==> src/rtl/stack_ctrl_pkg.sv <==
// Shared sizing, vector map and encodings for the interrupt / return-address sequencer.
package stack_ctrl_pkg;
  localparam int NIRQ = 4;
  localparam int DEPTH = 15;
  localparam int IW = $clog2(NIRQ);
  localparam int DW = $clog2(DEPTH + 1);
  localparam logic [9:0] VEC_BASE = 10'h3C0;
  localparam logic [9:0] VEC_STRIDE = 10'h010;

  typedef enum logic {ST_RUN = 1'b0, ST_FAULT = 1'b1} state_t;

  typedef enum logic [1:0] {
    FC_NONE = 2'b00,
    FC_OVF  = 2'b01,
    FC_UNF  = 2'b10,
    FC_MIS  = 2'b11
  } fcode_t;

  function automatic logic [9:0] vec_of(input logic [IW-1:0] idx);
    return VEC_BASE + 10'(VEC_STRIDE * 10'(idx));
  endfunction
endpackage

==> src/rtl/stack_ctrl_if.sv <==
// Decode/config inputs and stack/PC command outputs of stack_ctrl.
interface stack_ctrl_if;
  import stack_ctrl_pkg::*;
  logic [NIRQ-1:0] irq;
  logic            call;
  logic            ret;
  logic            reti;
  logic            cfg_we;
  logic [NIRQ-1:0] cfg_mask;
  logic            stk_push;
  logic            stk_pop;
  logic            stk_irq_sel;
  logic            pc_vec;
  logic [9:0]      vec_addr;
  logic            kill;
  logic [NIRQ-1:0] in_service;
  logic [4:0]      depth;
  logic            fault;
  logic [1:0]      fault_code;

  modport slave (
    input  irq, call, ret, reti, cfg_we, cfg_mask,
    output stk_push, stk_pop, stk_irq_sel, pc_vec, vec_addr, kill,
           in_service, depth, fault, fault_code
  );
  modport master (
    output irq, call, ret, reti, cfg_we, cfg_mask,
    input  stk_push, stk_pop, stk_irq_sel, pc_vec, vec_addr, kill,
           in_service, depth, fault, fault_code
  );
endinterface

==> src/rtl/stack_ctrl_prio_enc.sv <==
// Lowest-index-wins priority encoder.
module prio_enc #(
  parameter int N = 4,
  localparam int IW = (N > 1) ? $clog2(N) : 1
) (
  input  logic [N-1:0]  i_req,
  output logic          o_vld,
  output logic [IW-1:0] o_idx
);
  always_comb begin
    o_vld = |i_req;
    o_idx = '0;
    for (int i = N - 1; i >= 0; i--)
      if (i_req[i]) o_idx = IW'(i);
  end
endmodule

==> src/rtl/stack_ctrl.sv <==
// Interrupt arbitration, call/return sequencing and frame-type checking in front
// of the return-address stack. Any illegal stack use parks the block in FAULT.
module stack_ctrl
  import stack_ctrl_pkg::*;
(
  input logic       clk,
  input logic       reset,
  stack_ctrl_if.slave bus
);
  state_t          r_state, w_state_nx;
  fcode_t          r_code, w_fc;
  logic [NIRQ-1:0] r_irq_q, r_pend, r_mask, r_isv;
  logic [4:0]      r_depth;
  logic [DEPTH:0]  r_types;  // type bit of frame d at index d; index 0 unused

  logic [NIRQ-1:0] w_elig, w_clr, w_isv_nx;
  logic            w_vld, w_take, w_push, w_pop, w_type, w_kill;
  logic [IW-1:0]   w_win;
  logic [DW-1:0]   w_dnx;
  logic            w_top, w_full, w_empty, w_multi;

  // A source is blocked by any active handler of equal or higher priority.
  for (genvar g = 0; g < NIRQ; g++) begin : g_elig
    assign w_elig[g] = r_pend[g] & r_mask[g] & ~|r_isv[g:0];
  end

  prio_enc #(.N(NIRQ)) u_enc (.i_req(w_elig), .o_vld(w_vld), .o_idx(w_win));

  assign w_top   = r_types[r_depth[DW-1:0]];
  assign w_full  = (r_depth == 5'(DEPTH));
  assign w_empty = (r_depth == 5'd0);
  assign w_multi = (bus.call & bus.ret) | (bus.call & bus.reti) | (bus.ret & bus.reti);
  assign w_dnx   = r_depth[DW-1:0] + DW'(1);

  always_comb begin
    w_state_nx = r_state;
    w_fc       = FC_NONE;
    w_take     = 1'b0;
    w_push     = 1'b0;
    w_pop      = 1'b0;
    w_type     = 1'b0;
    w_kill     = 1'b0;
    if (r_state == ST_RUN) begin
      if (w_vld) begin
        if (w_full) w_fc = FC_OVF;
        else begin
          w_take = 1'b1;
          w_push = 1'b1;
          w_type = 1'b1;
        end
      end else if (w_multi) begin
        w_fc = FC_MIS;
      end else if (bus.call) begin
        if (w_full) w_fc = FC_OVF;
        else        w_push = 1'b1;
      end else if (bus.ret | bus.reti) begin
        if (w_empty)                                     w_fc = FC_UNF;
        else if ((bus.ret & w_top) | (bus.reti & ~w_top)) w_fc = FC_MIS;
        else                                             w_pop = 1'b1;
      end
      w_kill = w_take | (w_fc != FC_NONE);
      if (w_fc != FC_NONE) w_state_nx = ST_FAULT;
    end else begin
      w_kill = 1'b1;
    end
    // Stack commands stay low through reset so the stack pointer can clear.
    if (reset) begin
      w_take = 1'b0;
      w_push = 1'b0;
      w_pop  = 1'b0;
      w_kill = 1'b0;
    end
  end

  assign w_clr = w_take ? (NIRQ'(1) << w_win) : '0;

  always_comb begin
    w_isv_nx = r_isv;
    if (w_take)              w_isv_nx = r_isv | w_clr;
    else if (w_pop & bus.reti) w_isv_nx = r_isv & (r_isv - NIRQ'(1));
  end

  always_ff @(posedge clk) begin
    if (reset) r_state <= ST_RUN;
    else       r_state <= w_state_nx;
  end

  always_ff @(posedge clk) begin
    if (reset) begin
      r_code  <= FC_NONE;
      r_irq_q <= '0;
      r_pend  <= '0;
      r_mask  <= '0;
      r_isv   <= '0;
      r_depth <= '0;
      r_types <= '0;
    end else begin
      if (w_fc != FC_NONE) r_code <= w_fc;
      r_irq_q <= bus.irq;
      if (bus.cfg_we) r_mask <= bus.cfg_mask;
      r_pend <= (r_pend & ~w_clr) | (bus.irq & ~r_irq_q);
      r_isv  <= w_isv_nx;
      if (w_push) begin
        r_depth        <= r_depth + 5'd1;
        r_types[w_dnx] <= w_type;
      end else if (w_pop) begin
        r_depth <= r_depth - 5'd1;
      end
    end
  end

  assign bus.stk_push    = w_push;
  assign bus.stk_pop     = w_pop;
  assign bus.stk_irq_sel = w_pop & w_top;
  assign bus.pc_vec      = w_take;
  assign bus.vec_addr    = w_take ? vec_of(w_win) : 10'd0;
  assign bus.kill        = w_kill;
  assign bus.in_service  = r_isv;
  assign bus.depth       = r_depth;
  assign bus.fault       = (r_state == ST_FAULT);
  assign bus.fault_code  = r_code;
endmodule

==> src/flat_wrapper.sv <==
// flat-port wrapper written by rule: the top's interface ports become plain ports
module stack_ctrl_flat import stack_ctrl_pkg::*;
  (clk, reset, bus_irq, bus_call, bus_ret, bus_reti, bus_cfg_we, bus_cfg_mask, bus_stk_push, bus_stk_pop, bus_stk_irq_sel, bus_pc_vec, bus_vec_addr, bus_kill, bus_in_service, bus_depth, bus_fault, bus_fault_code);
  stack_ctrl_if bus_i ();
  input logic clk;
  input logic reset;
  input wire logic [$bits(bus_i.irq)-1:0] bus_irq;
  input wire logic [$bits(bus_i.call)-1:0] bus_call;
  input wire logic [$bits(bus_i.ret)-1:0] bus_ret;
  input wire logic [$bits(bus_i.reti)-1:0] bus_reti;
  input wire logic [$bits(bus_i.cfg_we)-1:0] bus_cfg_we;
  input wire logic [$bits(bus_i.cfg_mask)-1:0] bus_cfg_mask;
  output wire logic [$bits(bus_i.stk_push)-1:0] bus_stk_push;
  output wire logic [$bits(bus_i.stk_pop)-1:0] bus_stk_pop;
  output wire logic [$bits(bus_i.stk_irq_sel)-1:0] bus_stk_irq_sel;
  output wire logic [$bits(bus_i.pc_vec)-1:0] bus_pc_vec;
  output wire logic [$bits(bus_i.vec_addr)-1:0] bus_vec_addr;
  output wire logic [$bits(bus_i.kill)-1:0] bus_kill;
  output wire logic [$bits(bus_i.in_service)-1:0] bus_in_service;
  output wire logic [$bits(bus_i.depth)-1:0] bus_depth;
  output wire logic [$bits(bus_i.fault)-1:0] bus_fault;
  output wire logic [$bits(bus_i.fault_code)-1:0] bus_fault_code;
  assign bus_i.irq = bus_irq;
  assign bus_i.call = bus_call;
  assign bus_i.ret = bus_ret;
  assign bus_i.reti = bus_reti;
  assign bus_i.cfg_we = bus_cfg_we;
  assign bus_i.cfg_mask = bus_cfg_mask;
  assign bus_stk_push = bus_i.stk_push;
  assign bus_stk_pop = bus_i.stk_pop;
  assign bus_stk_irq_sel = bus_i.stk_irq_sel;
  assign bus_pc_vec = bus_i.pc_vec;
  assign bus_vec_addr = bus_i.vec_addr;
  assign bus_kill = bus_i.kill;
  assign bus_in_service = bus_i.in_service;
  assign bus_depth = bus_i.depth;
  assign bus_fault = bus_i.fault;
  assign bus_fault_code = bus_i.fault_code;
  stack_ctrl u_core (.clk(clk), .reset(reset), .bus(bus_i));
endmodule
==> config.mk <==
export PLATFORM = asap7
export DESIGN_NAME = stack_ctrl_flat
export DESIGN_NICKNAME = d
export VERILOG_FILES = /design/src/rtl/stack_ctrl_pkg.sv /design/src/rtl/stack_ctrl_if.sv /design/src/rtl/stack_ctrl_prio_enc.sv /design/src/rtl/stack_ctrl.sv /design/src/flat_wrapper.sv
export SDC_FILE = /design/constraint.sdc
export NUM_CORES = 1
export LEC_CHECK = 0
export BUFFER_PORTS_ARGS = -buffer_cell BUFx2_ASAP7_75t_R
export CAP_MARGIN = 20
export CORE_UTILIZATION = 25
export CORNER = BC
export CTS_CLUSTER_DIAMETER = 40
export CTS_CLUSTER_SIZE = 30
export DETAILED_ROUTE_END_ITERATION = 8
export HOLD_SLACK_MARGIN = 6.0
export PLACE_DENSITY = 0.51
export SLEW_MARGIN = 25
export SYNTH_ARGS = -nofsm -noshare
export SYNTH_HDL_FRONTEND = slang
export SYNTH_SLANG_ARGS = --single-unit
==> constraint.sdc <==
# times in ps, capacitances in fF
create_clock -name clk -period 370 [get_ports clk]
set_input_delay 37 -clock clk [delete_from_list [all_inputs] [get_ports clk]]
set_output_delay 37 -clock clk [all_outputs]
set_load 0.5 [all_outputs]
==> reports/results.ini, run 1 <==
[timing]
tightest_slew_ps=97.68
final-hold-violation-count=0
slew_headroom_pct=69.47
fin_crit_sh_pct=92.50
period_minus_slack_ps=342.3
fmax_mhz=2922
finalSetupViolations=0
finClkSkew_ps=2.530
setup_tns_ps=0
drv_slew=0
setup_slack_ps=27.74
rsz0062_at_grt=false

[setup_path]
path_buf_inv=2
cp-start-kind=flip-flop
worstRegToRegCells=9
endpoint_kind=output pin
slowest_stage=DFFHQNx1
crit_arrival_ps=305
required_ps=333
crit_fanout=12
r2r_end=u_core.bus.depth[2]$_SDFFE_PP0P_
crit_top_cell=AO221x1
crit_chain=INVx2, AND2x2, AO221x1, AO221x1, AO32x1, OAI21x1, OA21x2, BUFx2
critical_path_class=flip-flop to output pin
r2r_start=u_core.bus.depth[1]$_SDFFE_PP0P_
slowest_delay_ps=73
rrSetupSlack_ps=79
cp_top_family=compound AO/OA/AOI/OAI gates

[worst_hold_path]
hold_depth=2
min_to=u_core.r_mask[2]$_SDFFE_PP0P_
hp-start=bus_cfg_mask[2]
hold_class=primary input to flip-flop

[drt]
post-route-drc-count=0
via_count=2582
finalWirelength_um=781
firstDrtPassIters=4
ant_nets=0
viasPerCell=6.360
wl_per_cell_um=1.924
drt_iter0_drc=87

[global_routing]
overflow=0
grt_use_total_pct=4.957
grt_pass1_wl_mm=1.214
grt_pass1_vias=2448
grt_max_degree=28

[finish]
nFillCells=673
antenna_cells=0
final_cells=406
syn_to_final_growth_pct=14.10
drive_above_1_share_pct=37.74
nNetsFinal=332

[power_and_ir_drop]
p_leak_nw=25.07
power_density_nw_per_um2=10810
peakVddDrop_mv=2.283

[clocking]
root_buffer=BUFx4
htree_num_levels=2
cts_buffer_depth=2
postCtsResizedCells=0
clk_latency_ps=44
cts_buffers=5
cts_tree=done
cts.sinks=40
clk_pin_slew_ps=21

[logic_synthesis]
synth_seq_cells=40
syn_area_um2=35.98
syn_inst=285
synth.distinct_cells=38
ys_warn_count=1
async_flop_share_pct=0
synthFlopType=DFFHQNx1
syn-mean-instance-area_um2=0.1263
yosysSeqAreaShare_pct=32.41

[place]
hpwlAfterDp_um=609.7
portBuffers=36
place_ws_ps=78.34
dp_cells=394
routabilityCongestion=0.5400

[floorplan]
die_y_um=14.00
die_x_um=14.00
die_area_um2=195.9
initial_core_util_pct=25.38
num_io_pins=41
rows=44
core_area_um2=141.8

[run]
drv_cap=0

[status]
status=complete, no violations

-- state kept, by name (all words and copies together) (netlist names) --
register               count
u_core.r_types            16
u_core.r_pend              4
u_core.bus.depth           5
u_core.bus.fault           1
u_core.bus.fault_code      2
u_core.r_irq_q             4
u_core.r_mask              4
u_core.bus.in_service      4
-- where the power goes --
| part | internal (mW) | switching (mW) | total (mW) | leakage, nW |
|---|---|---|---|---|
| combinational | 0.0522 | 0.0689 | 0.121 | 17.6 |
| clock | 0.0724 | 0.0648 | 0.137 | 0.984 |
| sequential | 0.173 | 0.0124 | 0.186 | 6.50 |
| total | 0.298 | 0.146 | 0.444 | 25.1 |
-- logic make-up (layout without fill, tap and decap cells) --
family                     Yosys count  in the layout  share of synthesized area (%)
and+or+nand+nor                    108            108                          29.05
other                                1              4                         0.1216
adders and majority gates            1              1                         0.5673
DFF                                 40             40                          32.41
AOI/OAI and AO/OA                   82             82                          27.80
xor gates and xnor gates             1              1                         0.4457
buffers and inverters               52             82                          9.603
-- stage by stage --
| step | hold WS (ps) | power, mW | instance area, um^2 | utilization, % |
|---|---|---|---|---|
| after detailed placement | 34.29 | 0.3124 | 39.63 | 27.95 |
| after global routing | 8.617 | 0.4580 | 41.06 | 28.96 |
| after floorplan | 33.24 | 0.2964 | 36.11 | - |
| after global placement | 34.97 | 0.3124 | 39.63 | 27.95 |
| final | 10.84 | 0.4440 | 41.06 | 28.96 |
| after CTS | 10.33 | 0.4463 | 41.06 | 28.96 |
-- layer usage --
layer / routed length [um] / part of all wire [%] / GRT usage (%)
M7: 0 / 0 / 0
M6: 0 / 0 / 0
M5: 24 / 3.1 / 1.358
M4: 60 / 7.7 / 1.850
M3: 379 / 49 / 10.02
M2: 316 / 40 / 10.83
-- layout by cell type, fill, tap and decap left out, types with 10 or more instances in the layout --
cell / count
NOR2x1: 14
INVx1: 26
OA21x2: 18
DFFHQNx1: 40
AND4x1: 10
OA211x2: 13
NAND2x1: 27
AND2x2: 20
AO21x1: 11
BUFx2: 40
-- worst max-delay path by stage --
| stage | from | endpoint | slack [ps] | cells past startpoint |
|---|---|---|---|---|
| after CTS | u_core.bus.depth[0]$_SDFFE_PP0P_ | bus_kill | 29 | 8 |
| after detailed placement | u_core.bus.depth[0]$_SDFFE_PP0P_ | bus_kill | 78 | 8 |
| after global placement | u_core.bus.depth[1]$_SDFFE_PP0P_ | bus_kill | 80 | 8 |
| final | u_core.bus.depth[1]$_SDFFE_PP0P_ | bus_kill | 28 | 8 |
| after floorplan | u_core.bus.depth[1]$_SDFFE_PP0P_ | u_core.bus.depth[2]$_SDFFE_PP0P_ | 92 | 12 |
| after global routing | u_core.bus.depth[0]$_SDFFE_PP0P_ | bus_kill | 18 | 8 |
-- repair_timing --
action | CTS | global route
hold buffers | 4 | 0
endpoints found under the hold margin | 4 | 0
endpoints found under the setup margin | 0 | 0
setup buffers | 0 | 0
-- Yosys cell counts, drive strengths merged (2+ instances only) --
master / count / area [um^2]
AO22: 2 / 0.2624
INV: 29 / 1.341
AO221: 3 / 0.4374
NOR3: 2 / 0.3208
AND4: 10 / 1.021
OR3: 8 / 0.6998
AOI221: 3 / 0.6124
NAND2: 29 / 2.654
AND2: 20 / 1.750
AOI211: 5 / 0.8748
NOR2: 15 / 1.371
AO21: 11 / 0.9623
AO32: 6 / 0.6998
AND3: 8 / 0.6998
AOI22: 4 / 0.5832
OR2: 4 / 0.4374
BUF: 23 / 2.114
OAI21: 7 / 0.8165
NAND3: 4 / 0.6415
AOI21: 8 / 0.9331
OA21: 18 / 1.837
OA211: 13 / 1.516
DFFHQN: 40 / 11.66
OR4: 8 / 0.8602
-- cell type report --
cell class,count,area (um^2),area share (%)
Timing Repair Buffer,45,3.353,8.168
Multi-Input combinational cell,192,20.82,50.71
Clock inverter,2,0.1895,0.4616
Clock buffer,6,0.9477,2.308
Tap cell,88,2.566,6.250
Sequential cell,40,11.66,28.41
Inverter,29,1.341,3.267
Tie cell,4,0.1750,0.4261
No activity file was read; power rests on OpenSTA's default activity.
==> run 2: changes to the inputs <==
--- a/config.mk
+++ b/config.mk
@@ -17,4 +17,6 @@
 export SLEW_MARGIN = 25
 export SYNTH_ARGS = -nofsm -noshare
 export SYNTH_HDL_FRONTEND = slang
+export SYNTH_HIERARCHICAL = 1
+export SYNTH_MINIMUM_KEEP_SIZE = 0
 export SYNTH_SLANG_ARGS = --single-unit
==> reports/results.ini, run 2 <==
[finish]
syn_to_final_growth_pct=14.67
antenna_cells=0
layout_common_cells=BUFx2 (40), DFFHQNx1 (40), INVx1 (36)
utilization_pct=28.94
nFillCells=646
multi_input_area_um2=18.44
regArea_um2=11.66
largest_reg_flops=16
drive_above_1_share_pct=38.14
regMostFlops=u_core/r_types
nNetsFinal=327

[clocking]
ctsHoldBuffers=4
clk_latency_ps=43
postCtsResizedCells=0
cts_tree=done
root_buffer=BUFx4
clk_pin_slew_ps=20
cts_setup_buffers=0
cts_buffers=5
cts_buffer_depth=2
cts.sinks=40
htree_num_levels=2

[timing]
fmax_mhz=2917
drv_slew=0
setup_tns_ps=0
period_minus_slack_ps=342.8
rsz0062_at_grt=false
fin_crit_sh_pct=92.64
finalSetupViolations=0
setup_slack_ps=27.22
tightest_slew_ps=97.52
slew_headroom_pct=69.53
finClkSkew_ps=2.564
final-hold-violation-count=0

[global_routing]
grt_max_degree=26
overflow=0
grt_pass1_wl_mm=1.135
grt_use_total_pct=4.621
grt_pass1_vias=2297

[floorplan]
num_io_pins=41
die_area_um2=187.4
die_y_um=13.69
core_area_um2=135.4
rows=43
initial_core_util_pct=25.24
die_x_um=13.69

[logic_synthesis]
async_flop_share_pct=0
synth_seq_cells=40
yosysSeqAreaShare_pct=34.13
synth_top_cells_by_area=DFFHQNx1 (34%), OA211x2 (9.2%), NAND2x1 (7.7%)
netlist.top_cell.by_area=DFFHQNx1
synthFlopType=DFFHQNx1
syn_inst=281
ys_warn_count=34
synthTopCellsByCount=DFFHQNx1 (40), INVx1 (36), NAND2x1 (30)
synth.distinct_cells=37
yosys.cell_count.top_type=DFFHQNx1
syn_area_um2=34.18
syn-mean-instance-area_um2=0.1216
synth_top_area_share_pct=34.13

[drt]
ant_nets=0
drt_iter0_drc=54
post-route-drc-count=0
wl_per_cell_um=1.827
via_count=2569
viasPerCell=6.455
firstDrtPassIters=4
finalWirelength_um=727

[setup_path]
slowest_stage=DFFHQNx1
endpoint_kind=output pin
crit_fanout=7
critical_path_class=flip-flop to output pin
crit_arrival_ps=306
crit_chain=AND2x2, AND3x1, OR4x2, AO21x1, AND2x2, OR3x1, NOR2x1, OR3x1, OA31x2, BUFx2
slowest_delay_ps=51
required_ps=333
cp-start-kind=flip-flop

[power_and_ir_drop]
peakVddDrop_mv=3.307
p_leak_nw=24.26
power.total_mw=0.4978
power_density_nw_per_um2=12700

[place]
place_ws_ps=42.75
routabilityCongestion=0.5376
hpwlAfterDp_um=525.7
portBuffers=36

[worst_hold_path]
hold_class=primary input to flip-flop

[run]
drv_cap=0

[status]
status=complete, no violations

[run 2: changes by cell type after synthesis, sizes merged, moves of 4 or more]
cell,delta
OA21,-13
OR5,+9
NOR2,-4
AO21,+5
INV,+10
AND2,-8
AND4,-7
AND3,+6
OAI21,-4
OA211,+14
[run 2: logic make-up (layout without fill, tap and decap cells)]
logic type                 Yosys count  in the layout  share of synthesized area, %
AOI/OAI and AO/OA                   73             73                         25.60
buffers and inverters               65             93                         11.77
adders and majority gates            2              2                         1.195
other                                1              4                        0.1280
and+or+nand+nor                    100            100                         27.18
DFF                                 40             40                         34.13
[run 2: layout make-up]
type	count	area share (%)
clock buffer	6	2.418
inverter	39	4.501
tie	4	0.4464
timing repair buffer	46	8.929
clock inverter	2	0.4836
sequential	40	29.76
tap	86	6.399
multi-input combinational	175	47.06
[run 2: worst paths after layout]
path         slack (ps)                             startpoint  cells after the start                                to
max                  27  u_core/bus.in_service[0]$_SDFFE_PP0P_                     10                          bus_kill
min                  12                        bus_cfg_mask[3]                      2     u_core/r_mask[3]$_SDFFE_PP0P_
max reg2reg          44  u_core/bus.in_service[0]$_SDFFE_PP0P_                     13  u_core/bus.depth[3]$_SDFFE_PP0P_
min reg2reg          36           u_core/r_irq_q[0]$_SDFF_PP0_                      1       u_core/r_pend[0]$_SDFF_PP0_
[run 2: metrics by stage]
| stage | hold WS (ps) | instances | instance area [um^2] |
|---|---|---|---|
| 2_1_floorplan | 34.88 | 284 | 34.31 |
| 3_3_place_gp | 35.39 | 386 | 37.76 |
| 3_5_place_dp | 35.65 | 386 | 37.76 |
| 4_1_cts | 10.98 | 398 | 39.19 |
| 5_1_grt | 9.795 | 398 | 39.19 |
| 6_report | 11.94 | 398 | 39.19 |
[run 2: critical path: cells and delay by family, from the launching register on]
family,cells,cell delay (ps)
DFF,1,51
buffers and inverters,1,13
AOI/OAI and AO/OA,2,46
and+or+nand+nor,7,152
[run 2: where the power goes]
| part | switching (mW) | internal, mW | total [mW] | leakage, nW |
|---|---|---|---|---|
| clock | 0.0640 | 0.0724 | 0.136 | 0.984 |
| sequential | 0.0117 | 0.179 | 0.191 | 6.50 |
| combinational | 0.0961 | 0.0745 | 0.171 | 16.8 |
| total | 0.172 | 0.326 | 0.498 | 24.3 |
[run 2: per-layer routing]
metal / wire length (um) / up-vias / part of all wire, % / track usage [%]
M3: 333 / 128 / 46 / 8.646
M6: 0 / 0 / 0 / 0
M2: 327 / 1385 / 45 / 11.07
M4: 45 / 31 / 6.2 / 1.602
M1: - / 1025 / - / -
M5: 20 / 0 / 2.8 / 1.238
M7: 0 / - / 0 / 0
==> run 3: changes to the inputs <==
--- a/config.mk
+++ b/config.mk
@@ -13,10 +13,8 @@
 export CTS_CLUSTER_SIZE = 30
 export DETAILED_ROUTE_END_ITERATION = 8
 export HOLD_SLACK_MARGIN = 6.0
-export PLACE_DENSITY = 0.51
+export PLACE_DENSITY = 0.53
 export SLEW_MARGIN = 25
 export SYNTH_ARGS = -nofsm -noshare
 export SYNTH_HDL_FRONTEND = slang
-export SYNTH_HIERARCHICAL = 1
-export SYNTH_MINIMUM_KEEP_SIZE = 0
 export SYNTH_SLANG_ARGS = --single-unit
==> constraint.sdc (replaced) <==
# times in ps, capacitances in fF
create_clock -name clk -period 287 [get_ports clk]
set_input_delay 28.7 -clock clk [delete_from_list [all_inputs] [get_ports clk]]
set_output_delay 28.7 -clock clk [all_outputs]
set_load 0.5 [all_outputs]
==> reports/results.ini, run 3 (synthesis results as in run 1) <==
[setup_path]
slowest_stage=DFFHQNx2
slowest_delay_ps=47
cp_top_family=compound AO/OA/AOI/OAI gates
endpoint_kind=output pin
crit_chain=BUFx6f, NAND2x1, OA211x2, AO221x2, AO22x1, OA221x2, OAI21x1, OA21x2, BUFx3
r2r_start=u_core.bus.depth[0]$_SDFFE_PP0P_
required_ps=258
crit_end=bus_kill
r2r_end=u_core.bus.depth[2]$_SDFFE_PP0P_
cp-start-kind=flip-flop
crit_fanout=5
worstRegToRegCells=11
critical_path_class=flip-flop to output pin
path_depth=9
rrSetupSlack_ps=14
crit_arrival_ps=262
crit_start=u_core.bus.depth[1]$_SDFFE_PP0P_
path_buf_inv=2

[power_and_ir_drop]
peakVddDrop_mv=3.203
p_leak_nw=29.17
power_density_nw_per_um2=13660

[place]
dpl_cell_area_um2=40.21
routabilityCongestion=0.5375
portBuffers=36
hpwlAfterDp_um=609.2

[clocking]
cts_buffer_depth=2
root_buffer=BUFx4
cts_tree=done
cts.sinks=40
clk_pin_slew_ps=21
clk_latency_ps=44
cts_buffers=5
htree_num_levels=2

[global_routing]
grt_pass1_wl_mm=1.275
grt_use_total_pct=5.111
grt_max_degree=28
grt_pass1_vias=2598
overflow=0

[finish]
layout_commonest_cell=BUFx2
largest_reg_flops=16
regMostFlops=u_core.r_types
layout_common_cells=BUFx2 (47), DFFHQNx1 (36), NAND2x1 (27)
nFillCells=666
syn_to_final_growth_pct=22.69
fin_area_um2=44.15
antenna_cells=0
drive_above_1_share_pct=46.70
nNetsFinal=363

[timing]
fmax_mhz=3443
fin_crit_sh_pct=101.2
setup_slack_ps=-3.440
tightest_slew_ps=54.63
period_minus_slack_ps=290.4
final-hold-violation-count=0
drv_slew=0
setup_tns_ps=-4.096
slew_headroom_pct=82.93
finClkSkew_ps=2.827
finalSetupViolations=2
rsz0062_at_grt=true

[drt]
finalWirelength_um=816
viasPerCell=6.293
via_count=2750
post-route-drc-count=0
ant_nets=0
firstDrtPassIters=3
wl_per_cell_um=1.867
drt_iter0_drc=53

[floorplan]
rows=44
die_area_um2=195.9
die_x_um=14.00
num_io_pins=41
core_area_um2=141.8
die_y_um=14.00
initial_core_util_pct=25.38

[status]
status=finished, violations left
violations=setup timing

[worst_hold_path]
hold_class=primary input to flip-flop
hold_depth=3

[run]
drv_cap=0

-- run 3: changes by cell type in the layout (fill, tap and decap cells not counted), moves of 9 or more --
| cell | change |
|---|---|
| INVx1 | -13 |
| BUFx3 | +20 |
| OA21x2 | +13 |
| OR5x1 | -9 |
| OA211x2 | -14 |
-- run 3: repair_timing --
action                                 in CTS  in global routing
hold buffers                                9                  1
resized for setup                          15                  5
endpoints found under the hold margin      13                  1
cloned                                      2                  0
setup endpoints to repair                   7                  8
setup buffers                              11                  6
pin swaps                                   3                  2
-- run 3: final cells by class --
cell class / instances / area, um^2 / share of cell area (%)
clock inverter: 2 / 0.1895 / 0.4293
tap: 88 / 2.566 / 5.812
tie: 4 / 0.1750 / 0.3963
multi-input combinational: 192 / 21.00 / 47.56
timing repair buffer: 76 / 6.138 / 13.90
sequential: 40 / 11.72 / 26.55
clock buffer: 6 / 0.9477 / 2.147
inverter: 29 / 1.414 / 3.203
-- run 3: stage by stage --
step	total power, mW	hold slack (ps)	worst slack (ps)	util (%)	cells
after floorplan	0.3821	31.39	8.636	-	288
after global placement	0.4090	35.29	20.88	28.36	400
after detailed placement	0.4089	35.73	19.46	28.36	400
after CTS	0.6003	6.602	-10.34	30.62	430
after global routing	0.6209	6.540	-11.39	31.14	437
final	0.6030	7.077	-3.440	31.14	437
-- run 3: tightest hold or removal path: stages --
cell and delay [ps]:
BUFx2 10, BUFx2 12, AND2x2 13
-- run 3: power breakdown --
part,leakage [nW],switching (mW),internal [mW]
registers,6.68,0.00909,0.224
logic,21.5,0.102,0.0891
clock network,0.984,0.0852,0.0933
-- run 3: worst min path at each step --
| stage | startpoint | endpoint | slack, ps |
|---|---|---|---|
| finish | bus_irq[3] | u_core.r_irq_q[3]$_SDFF_PP0_ | 7 |
| global route | bus_irq[3] | u_core.r_irq_q[3]$_SDFF_PP0_ | 7 |
| CTS | bus_irq[3] | u_core.r_irq_q[3]$_SDFF_PP0_ | 7 |
| detailed placement | u_core.r_irq_q[0]$_SDFF_PP0_ | u_core.r_pend[0]$_SDFF_PP0_ | 36 |
| global placement | u_core.r_irq_q[0]$_SDFF_PP0_ | u_core.r_pend[0]$_SDFF_PP0_ | 35 |
| floorplan | bus_irq[0] | u_core.r_irq_q[0]$_SDFF_PP0_ | 31 |
-- run 3: per-layer routing --
metal,global-route usage (%),wire length (um),vias up,part of all wire [%]
M3,10.16,384,124,47
M5,0.9762,20,0,2.5
M6,0,0,0,0
M7,0,0,-,0
M4,1.952,69,23,8.5
M2,11.69,341,1491,42
M1,-,-,1112,-
